## config.mk

```make
export PLATFORM = ihp-sg13g2
export DESIGN_NAME = shot_scheduler
export DESIGN_NICKNAME = d
export VERILOG_FILES = /design/src/rtl/game_pkg.sv /design/src/rtl/shot_alloc.sv /design/src/rtl/shot_scheduler.sv
export SDC_FILE = /design/constraint.sdc
export NUM_CORES = 1
export LEC_CHECK = 0
export ABC_AREA = 1
export BUFFER_PORTS_ARGS = -buffer_cell sg13g2_buf_1
export CORE_MARGIN = 20
export CORE_UTILIZATION = 40
export CTS_BUF_LIST = sg13g2_buf_4 sg13g2_buf_8
export DETAILED_ROUTE_END_ITERATION = 6
export SLEW_MARGIN = 20
export SYNTH_ARGS = -nofsm -noshare
export SYNTH_HDL_FRONTEND = slang
export SYNTH_SLANG_ARGS = --single-unit
```

## constraint.sdc

```tcl
create_clock -name clk -period 3.3 [get_ports clk]
set_input_delay 0.66 -clock clk [delete_from_list [all_inputs] [get_ports clk]]
set_output_delay 0.66 -clock clk [all_outputs]
set_load 0.01 [all_outputs]
```

## src/rtl/game_pkg.sv

```systemverilog
// Shared screen geometry and the shot slot record used by the game blocks.
package game_pkg;

   localparam int MAX_X    = 640;
   localparam int MAX_Y    = 475;
   localparam int COORD_W  = 10;
   localparam int PLAYER_W = 20;

   typedef logic [COORD_W-1:0] coord_t;

   typedef struct packed {
      logic   active;
      coord_t x;
      coord_t y;
   } shot_t;

endpackage

```

## src/rtl/shot_alloc.sv

```systemverilog
// Lowest-index free slot finder; free_sel is one-hot or all zero.
module shot_alloc
   import game_pkg::*;
#(
   parameter int NUM_SHOTS = 4
) (
   input  logic [NUM_SHOTS-1:0] active,
   output logic                 free_valid,
   output logic [NUM_SHOTS-1:0] free_sel
);

   // Scan from slot 0 upward and grab the first inactive one.
   always_comb begin
      free_valid = 1'b0;
      free_sel   = '0;
      for (int i = 0; i < NUM_SHOTS; i++) begin
         if (!active[i] && !free_valid) begin
            free_sel[i] = 1'b1;
            free_valid  = 1'b1;
         end
      end
   end

endmodule

```

## src/rtl/shot_scheduler.sv

```systemverilog
// Shot slot pool: fire request capture, spawn at the muzzle, upward motion per
// ref_tick, retirement at the top of the screen and per-pixel draw.
module shot_scheduler
   import game_pkg::*;
#(
   parameter int NUM_SHOTS  = 4,
   parameter int SHOT_W     = 2,
   parameter int SHOT_H     = 6,
   parameter int SHOT_SPEED = 8,
   parameter int COOLDOWN   = 6,
   parameter int X_OFF      = 9
) (
   input  logic                 clk,
   input  logic                 rst,
   input  logic                 ref_tick,
   input  logic                 fire,
   input  logic [COORD_W-1:0]   player_left,
   input  logic [COORD_W-1:0]   player_up,
   input  logic [COORD_W-1:0]   hc,
   input  logic [COORD_W-1:0]   vc,
   output logic                 shot_draw,
   output logic [NUM_SHOTS-1:0] shots_active,
   output logic                 fire_ack,
   output logic                 fire_drop
);

   // A zero-length cooldown still needs a one-bit counter.
   localparam int CD_W = (COOLDOWN > 1) ? $clog2(COOLDOWN + 1) : 1;

   logic                 fire_q;
   logic                 pend;
   logic [CD_W-1:0]      cooldown;
   logic                 fire_edge;
   logic                 req;
   logic                 can_spawn;
   logic                 spawn;
   logic                 drop;
   logic                 free_valid;
   logic [NUM_SHOTS-1:0] free_sel;
   logic [NUM_SHOTS-1:0] hit;
   coord_t               spawn_x;
   coord_t               spawn_y;

   assign fire_edge = fire & ~fire_q;
   assign req       = pend | fire_edge;

   shot_alloc #(
      .NUM_SHOTS (NUM_SHOTS)
   ) u_alloc (
      .active     (shots_active),
      .free_valid (free_valid),
      .free_sel   (free_sel)
   );

   // Spawn decision uses pre-tick slot state, so a retiring slot is not free yet.
   always_comb begin
      can_spawn = (cooldown == '0) && free_valid && (player_up >= COORD_W'(SHOT_H));
      spawn     = ref_tick && req && can_spawn;
      drop      = ref_tick && req && !can_spawn;
      spawn_x   = player_left + COORD_W'(X_OFF);
      spawn_y   = player_up - COORD_W'(SHOT_H);
   end

   // Fire edge capture, pending request, cooldown timer and result pulses.
   always_ff @(posedge clk) begin
      if (rst) begin
         fire_q    <= 1'b0;
         pend      <= 1'b0;
         cooldown  <= '0;
         fire_ack  <= 1'b0;
         fire_drop <= 1'b0;
      end else begin
         fire_q    <= fire;
         fire_ack  <= spawn;
         fire_drop <= drop;
         if (ref_tick) begin
            pend <= 1'b0;
            if (spawn)
               cooldown <= CD_W'(COOLDOWN);
            else if (cooldown != '0)
               cooldown <= cooldown - CD_W'(1);
         end else if (fire_edge) begin
            pend <= 1'b1;
         end
      end
   end

   for (genvar i = 0; i < NUM_SHOTS; i++) begin : g_slot
      shot_t            slot_q;
      logic [COORD_W:0] hc_w;
      logic [COORD_W:0] vc_w;
      logic [COORD_W:0] x_w;
      logic [COORD_W:0] y_w;

      // Slot update: a fresh spawn takes priority and does not move this tick.
      always_ff @(posedge clk) begin
         if (rst) begin
            slot_q <= '0;
         end else if (ref_tick) begin
            if (spawn && free_sel[i]) begin
               slot_q.active <= 1'b1;
               slot_q.x      <= spawn_x;
               slot_q.y      <= spawn_y;
            end else if (slot_q.active) begin
               if (slot_q.y >= COORD_W'(SHOT_SPEED))
                  slot_q.y <= slot_q.y - COORD_W'(SHOT_SPEED);
               else
                  slot_q.active <= 1'b0;
            end
         end
      end

      assign shots_active[i] = slot_q.active;

      // Widened compare so x+SHOT_W near the right edge cannot wrap.
      assign hc_w   = {1'b0, hc};
      assign vc_w   = {1'b0, vc};
      assign x_w    = {1'b0, slot_q.x};
      assign y_w    = {1'b0, slot_q.y};
      assign hit[i] = slot_q.active
                      && (hc_w >= x_w) && (hc_w < x_w + (COORD_W+1)'(SHOT_W))
                      && (vc_w >= y_w) && (vc_w < y_w + (COORD_W+1)'(SHOT_H));
   end

   assign shot_draw = |hit;

endmodule

```

==> metrics, run 1 <==
status complete, but fails checks; failing checks max-fanout violations; Die X-Extent 227 microns; routability cong. 0.488; Seq/Total Area, Yosys 31.9%; Vert. Die Dim 227 microns; Tapcell Cnt 0; final instance area 0.0151 sq mm; crit-path max FO 7; proportion of layout cells with a drive suffix above 1 4.10%; Synth top area share 31.9%; maximum buffer depth of the clock tree 2; PostCTS Resize Cnt 0; Nets 1381; vias in the first global route 7248; synthesis-stage register bit count 91; wire per inst 21.8 microns; starting DRC count in detailed routing 381; Final ANT Viol Nets 0; total CTS buffers 17; Crit Path Category input pin to primary output; via count 7552; first-pass GRT wire length 46100 microns; CP Data Required Time 2.64 ns; hold slack 0.301 ns; Post-CTS Setup Inserts 0; startpoint types input pin; Skew-Pair Late Insertion Delay 0.24 ns; most frequent cells in the layout 248 x nand2_1, 141 x inv_1, 135 x a21oi_1; Yosys top cell by area dfrbpq_1; CTS tree built; CTS sink cnt 91; detailed placer's ending HPWL 24200 microns; first-pass detailed-route iteration total 7; synth top area cells dfrbpq_1 32%, nand2_1 13%, a21oi_1 8.8%; period utilization 79.7%; Fin Clk Skew 0.00435 ns; Netlist Area Pre-Place 0.0140 sq mm; vias per inst 5.64; TNS Setup 0 ns; hold violation total from the final report 0; CP max-delay cell buf_1; Tot GR Track Use 7.65%; H-tree Lvls 4; P&R area growth vs syn 8.16%; CP Cell Sequence buf_1, buf_1, inv_1, nand3_1, nand2_1, nand2_1, nand2_1, nand2_1, nand2_1, nand2_1, nand2_1, nand2_1, nand2_1, nand2_1, nand3_1, nor2b_1, nor2b_1, nand3_1, buf_1; Final Util 44.7%; total global routing overflow 0; Max-Slew Margin vs Limit 80.8%; Fill cells 2218; storage element area 0.00446 sq mm; I/O Pins 51; Placeable Area 0.0338 sq mm; LEAKAGE 1200 nW; Setup violations, final 0; Placement Cell Area 0.0147 sq mm; Netlist cell types 32; WL final 29200 microns; min Tclk post-route 2.63 ns; Max Freq 380 MHz; Remaining DRCs 0; Syn Area/Cell 11.7 sq um; Hold Path Class flip-flop to flip-flop; ant diodes 0; multi-input logic area 0.00798 sq mm; CTS Hold Bufs 0; Worst-Margin Slew 0.481 ns; antenna violations before repair 0; Root Buffer buf_8; Slew Limit Fails 0; RSZ-0062 raised after global routing no; Crit path top cell by count nand2_1; row count 48; commonest non-fill, non-tap cell in the layout nand2_1; pins over their fanout limit 1; Port Buffers 50; max_cap viols 0; critical path endpoint category primary output; Max VDD drop 0.00887 V; largest net degree at the start of global routing 17; die area 0.0514 sq mm; Initial Utilization 41.3%; synth warn 1; PwrDens 180 mW/mm^2; Synth Instances 1190; clk slew on worst S/H paths 0.03 ns; largest stage delay on the critical path 0.15 ns; crit path DAT 1.97 ns
## cells in the mapped netlist, drive strengths merged
library cell and instances:
xor2 11, inv 140, nand3b 9, a21o 2, tiehi 1, nor2 135, and2 2, o21ai 113
nand4 1, nor2b 10, nor4 2, a22oi 61, nand3 46, a221oi 2, a21oi 139, and3 1
buf 70, xnor2 53, nand2b 24, nor3 9, dfrbpq 91, nand2 268
## cells by family after synthesis
kind of cell           Yosys count  synth area share, %
AO/OA/AOI/OAI                  317                 21.7
AND/OR/NAND/NOR                507                 28.8
XOR/XNOR                        64                 6.66
other                            1               0.0520
buffers and inverters          210                 10.9
flip-flops                      91                 31.9
## report_power, final
| part | switching [mW] | internal (mW) |
|---|---|---|
| logic | 0.275 | 0.147 |
| registers | 0.0355 | 1.58 |
| clock network | 0.299 | 0.380 |
| total | 0.609 | 2.10 |
## critical path, delay by kind of cell
family,cells,cell delay [ns]
buffers and inverters,4,0.39
AND/OR/NAND/NOR,15,0.92
## worst paths after layout
kind	start	to	slack (ns)	cells after the start
worst max-delay path	vc[1]	shot_draw	0.67	19
worst min-delay path	pend	pend	0.30	2
worst max register to register	shots_active[1]	g_slot[0].slot_q[1]	1.63	10
worst min register to register	pend	pend	0.30	2
## routing by layer
| metal | global-route usage [%] | routed length (microns) | vias up |
|---|---|---|---|
| Metal1 | - | - | 4152 |
| Metal2 | 20.4 | 16300 | 3217 |
| Metal3 | 11.2 | 12000 | 179 |
| Metal4 | 0.00854 | 940 | 4 |
| Metal5 | 0 | 15 | - |
## through the flow
step | setup slack, ns | std cells | power [mW]
after global routing | 0.462 | 1340 | 2.84
final | 0.669 | 1340 | 2.71
after detailed placement | 0.660 | 1318 | 2.05
after floorplan | 1.05 | 1280 | 1.94
after global placement | 0.660 | 1318 | 2.04
after CTS | 0.658 | 1340 | 2.73
## registers in the layout, summed over array words and instances, names as in the netlist
register       flops
shots_active       4
pend               1
fire_ack           1
g_slot.slot_q     80
fire_drop          1
fire_q             1
cooldown           3
## cell type report
cell class | instances | area share, %
Multi-Input combinational cell | 888 | 52.8
Sequential cell | 91 | 29.5
Inverter | 140 | 5.24
Timing Repair Buffer | 108 | 5.19
Tie cell | 91 | 4.37
Clock buffer | 17 | 2.66
Clock inverter | 5 | 0.180
Power figures use the tool's default switching activity.
==> run 2: changes to the inputs <==
- ABC_AREA: 1 -> 0
- clock period: 3.3 -> 2.53 ns (I/O delays scaled with it)
==> run 2 against run 1 <==
Net effect: the flow still finishes with violations (max-fanout violations); non-clock buffer count grew 109; synthesized area rose by 14%; worst hold slack better by 0.0032 ns; register-to-register slack got worse by 0.98 ns; critical path depth fell by 9; global-route usage is 1.1 points higher; largest cell class unchanged; sequential cell count unchanged.
==> metrics, run 2 <==
TNS Setup 0 ns; Nets 1554; Seq/Total Area, Yosys 27.9%; Max-Slew Margin vs Limit 85.8%; antenna violations before repair 0; multi-input logic area 0.00976 sq mm; synthesis-stage register bit count 91; storage element area 0.00447 sq mm; min Tclk post-route 2.49 ns; Max Freq 402 MHz; largest net degree at the start of global routing 17; commonest non-fill, non-tap cell in the layout nor2_1; clk slew on worst S/H paths 0.03 ns; WL final 38100 microns; via count 9602; startpoint types input pin; LEAKAGE 1400 nW; top-count cell post-synth nor2_1; vias per inst 6.35; Placement Cell Area 0.0167 sq mm; total CTS buffers 17; Vert. Die Dim 240 microns; Die X-Extent 240 microns; Final ANT Viol Nets 0; I/O Pins 51; first-pass GRT wire length 59800 microns; Worst-Margin Slew 0.357 ns; maximum buffer depth of the clock tree 2; Syn Area/Cell 12.1 sq um; Final Power 3.44 mW; period utilization 98.4%; Synth top area share 27.9%; Remaining DRCs 0; Port Buffers 50; Yosys top cell by area dfrbpq_1; detailed placer's ending HPWL 30500 microns; Fill cells 2538; Tot GR Track Use 8.73%; starting DRC count in detailed routing 614; first-pass detailed-route iteration total 5; synth warn 1; Max VDD drop 0.0103 V; vias in the first global route 9315; CP Cell Sequence buf_1, inv_1, nor2_2, mux2_1, o21ai_1, nand4_1, a21oi_1, nand4_1, o21ai_1, buf_2; Crit Path Category input pin to primary output; crit path DAT 1.98 ns; final instance area 0.0174 sq mm; Final Util 44.4%; synth top area cells dfrbpq_1 28%, nor2_1 8.5%, o21ai_1 7.6%; failing checks max-fanout violations; max_cap viols 0; Fin Clk Skew 0.00632 ns; total global routing overflow 0; Root Buffer buf_8; most frequent cells in the layout 185 x nor2_1, 183 x buf_1, 134 x o21ai_1; Setup violations, final 0; Synth Instances 1323; Crit path buffers/inverters 3; Most flops, register g_slot.slot_q; CP max-delay cell nand4_1; routability cong. 0.501; RSZ-0062 raised after global routing yes; CP Data Required Time 2.02 ns; commonest cells in the netlist 186 x nor2_1, 134 x o21ai_1, 115 x a21oi_1; critical path endpoint category primary output; row count 52; CTS tree built; Netlist Area Pre-Place 0.0160 sq mm; Netlist cell types 35; status complete, but fails checks; P&R area growth vs syn 8.99%; Initial Utilization 40.8%; Placeable Area 0.0392 sq mm; Skew-Pair Late Insertion Delay 0.24 ns; hold violation total from the final report 0; Hold Path Class flip-flop to flip-flop; Tapcell Cnt 0; ant diodes 0; proportion of layout cells with a drive suffix above 1 5.29%; H-tree Lvls 4; max FFs per register 80; largest stage delay on the critical path 0.25 ns; PwrDens 198 mW/mm^2; wire per inst 25.2 microns; pins over their fanout limit 1; die area 0.0575 sq mm; crit-path max FO 6; family with the most delay on the worst path simple AND/OR/NAND/NOR gates; CTS sink cnt 91; ys flop type dfrbpq_1; Slew Limit Fails 0
## run 2: cell count changes after synthesis, sizes merged, moves of 52 or more
| cell | change |
|---|---|
| buf | +69 |
| nor3 | +64 |
| inv | -77 |
| nor2 | +53 |
| nand2 | -168 |
| nand2b | +52 |
## run 2: cell families after synthesis
logic type                Yosys count  share of synthesized area (%)
DFF                                91                           27.9
AOI/OAI and AO/OA                 346                           21.9
muxes                              11                           1.25
buffers and inverters             202                           11.2
other                               1                         0.0455
and+or+nand+nor                   636                           34.4
xor gates and xnor gates           36                           3.27
## run 2: repair_timing
action	in CTS	in global routing
pin swaps	8	20
gates resized for setup	18	21
hold buffers	0	0
setup endpoints to repair	1	1
setup buffers	5	18
## run 2: area by class of cell
type,instances,area share [%]
timing repair buffer,217,9.96
inverter,63,2.03
clock buffer,17,2.30
multi-input combinational,1029,56.1
sequential,91,25.7
clock inverter,5,0.156
tie,91,3.79
## run 2: worst paths after layout
| check | from | end | slack [ns] | cells after the start |
|---|---|---|---|---|
| setup / recovery | hc[9] | shot_draw | 0.04 | 10 |
| hold / removal | g_slot[2].slot_q[0] | g_slot[2].slot_q[0] | 0.30 | 2 |
| setup reg to reg | g_slot[3].slot_q[3] | g_slot[3].slot_q[7] | 0.65 | 11 |
| hold reg to reg | g_slot[2].slot_q[0] | g_slot[2].slot_q[0] | 0.30 | 2 |
## run 2: power breakdown
part           switching, mW  internal, mW
registers             0.0303          2.00
clock network          0.404         0.496
logic                  0.320         0.190
## run 2: layer usage
metal	up-vias	global-route usage [%]	part of all wire [%]	wire length, microns
Metal3	262	14.7	47	17900
Metal5	-	0	0	0
Metal2	4470	20.7	49	18600
Metal1	4870	-	-	-
Metal4	0	0.0678	4.3	1640
## run 2: through the flow
step | hold slack [ns] | worst slack [ns] | instances
after detailed placement | 0.294 | -0.138 | 1468
after global routing | 0.320 | -0.116 | 1513
after CTS | 0.305 | 0.000665 | 1495
final | 0.304 | 0.0396 | 1513
after global placement | 0.290 | -0.129 | 1468
after floorplan | 0.276 | 0.417 | 1413
## run 2: worst reg2reg max path, stage by stage, from the launching register on
cell	delay, ns
dfrbpq_1	0.18
buf_1	0.15
buf_1	0.15
nor4_1	0.29
and2_1	0.17
nand2_1	0.06
o21ai_1	0.27
nor3_1	0.17
a21oi_1	0.10
nand2b_1	0.09
a22oi_1	0.07
nor2_1	0.06
==> run 3: changes to the inputs <==
- SETUP_SLACK_MARGIN: unset -> 0.4
==> run 3 against run 2 <==
Net effect: non-clock buffer count increased by 14; first-iteration DRC count fell by 3.9%; the run still ends with max-fanout violations unresolved; critical endpoint unchanged; sequential share of layout area is 0.43 points lower.
==> metrics, run 3 (synthesized netlist as in run 2, its figures left out) <==
status complete, but fails checks; failing checks max-fanout violations; period utilization 97.6%; LEAKAGE 1390 nW; max FFs per register 80; maximum buffer depth of the clock tree 2; Final ANT Viol Nets 0; Slew Limit Fails 0; Max-Slew Margin vs Limit 83.5%; Root Buffer buf_8; detailed placer's ending HPWL 30500 microns; total global routing overflow 0; via count 9741; crit path DAT 1.96 ns; Die X-Extent 240 microns; startpoint types input pin; first-pass GRT wire length 60700 microns; Max Freq 405 MHz; Hold Path Class flip-flop to flip-flop; row count 52; I/O Pins 51; max_cap viols 0; min Tclk post-route 2.47 ns; total CTS buffers 17; Placeable Area 0.0392 sq mm; commonest non-fill, non-tap cell in the layout nor2_1; CTS sink cnt 91; CTS Hold Bufs 0; CP Data Required Time 2.02 ns; critical path endpoint category primary output; pre-CTS setup slack -0.138 ns; Tapcell Cnt 0; Setup violations, final 0; CP max-delay cell nand4_1; ant diodes 0; WL final 38700 microns; CTS tree built; largest net degree at the start of global routing 17; starting DRC count in detailed routing 590; antenna violations before repair 0; most frequent cells in the layout 184 x nor2_1, 180 x buf_1, 134 x o21ai_1; vias in the first global route 9446; Max VDD drop 0.0104 V; Port Buffers 50; Initial Utilization 40.8%; Skew-Pair Late Insertion Delay 0.24 ns; final std cells w/o fill 1527; pins over their fanout limit 1; hold violation total from the final report 0; RSZ-0062 raised after global routing yes; PwrDens 196 mW/mm^2; clk slew on worst S/H paths 0.03 ns; crit-path max FO 8; Most flops, register g_slot.slot_q; Fill cells 2523; Setup WS post-layout 0.0599 ns; final instance area 0.0177 sq mm; largest stage delay on the critical path 0.32 ns; Fin Clk Skew 0.00673 ns; Vert. Die Dim 240 microns; P&R area growth vs syn 11.0%; Crit Path Category input pin to primary output; Remaining DRCs 0; routability cong. 0.501; Nets 1568; Worst-Margin Slew 0.414 ns; proportion of layout cells with a drive suffix above 1 6.81%; vias per inst 6.38; placed insts 1468; CP Cell Sequence buf_2, nand2b_1, and2_1, a221oi_1, or3_1, a21oi_2, o21ai_1, nand4_1, o21ai_1, buf_2; first-pass detailed-route iteration total 4; Final Power 3.47 mW; Tot GR Track Use 8.87%; die area 0.0575 sq mm; Placement Cell Area 0.0167 sq mm; H-tree Lvls 4; TNS Setup 0 ns; wire per inst 25.3 microns
==> run 3: worst paths after layout <==
kind / slack, ns / depth (start not counted) / to / from
worst min register to register: 0.30 / 2 / g_slot[1].slot_q[10] / g_slot[1].slot_q[10]
worst max register to register: 0.66 / 11 / g_slot[3].slot_q[7] / g_slot[3].slot_q[3]
worst max-delay path: 0.06 / 10 / shot_draw / hc[3]
worst min-delay path: 0.30 / 2 / g_slot[1].slot_q[10] / g_slot[1].slot_q[10]
==> run 3: layout make-up <==
type | count | area (sq um) | share of cell area, %
multi-input cells | 1029 | 9790 | 55.2
flip-flops and latches | 91 | 4470 | 25.2
repair buffers | 231 | 2000 | 11.3
tie cells | 91 | 660 | 3.73
clock buffers | 17 | 401 | 2.26
inverters | 63 | 367 | 2.07
clock inverters | 5 | 27.2 | 0.154
==> run 3: per-layer routing <==
layer   share of wire, %  GRT usage, %  wire, microns
Metal5             0.096             0             37
Metal4               4.5         0.136           1750
Metal3                47          14.9          18100
Metal2                49          21.1          18800
==> run 3: through the flow <==
stage | utilization, % | hold slack, ns
detailed placement | 42.6 | 0.294
floorplan | - | 0.276
CTS | 45.0 | 0.305
global route | 45.3 | 0.320
global placement | 42.6 | 0.290
finish | 45.3 | 0.305
==> run 3: where the power goes <==
part	internal (mW)	switching [mW]
clock network	0.496	0.404
registers	2.00	0.0285
logic	0.209	0.330
==> run 3: repair_timing <==
item,in CTS,in global routing
setup buffers,26,11
resized for setup,65,7
setup endpoints to repair,1,48
pin swaps,26,13
==> run 3: worst max-delay path: cells and delay by family <==
kind / cells / cell delay (ns)
buf+inv: 2 / 0.21
compound gates: 4 / 0.59
simple gates: 4 / 0.66
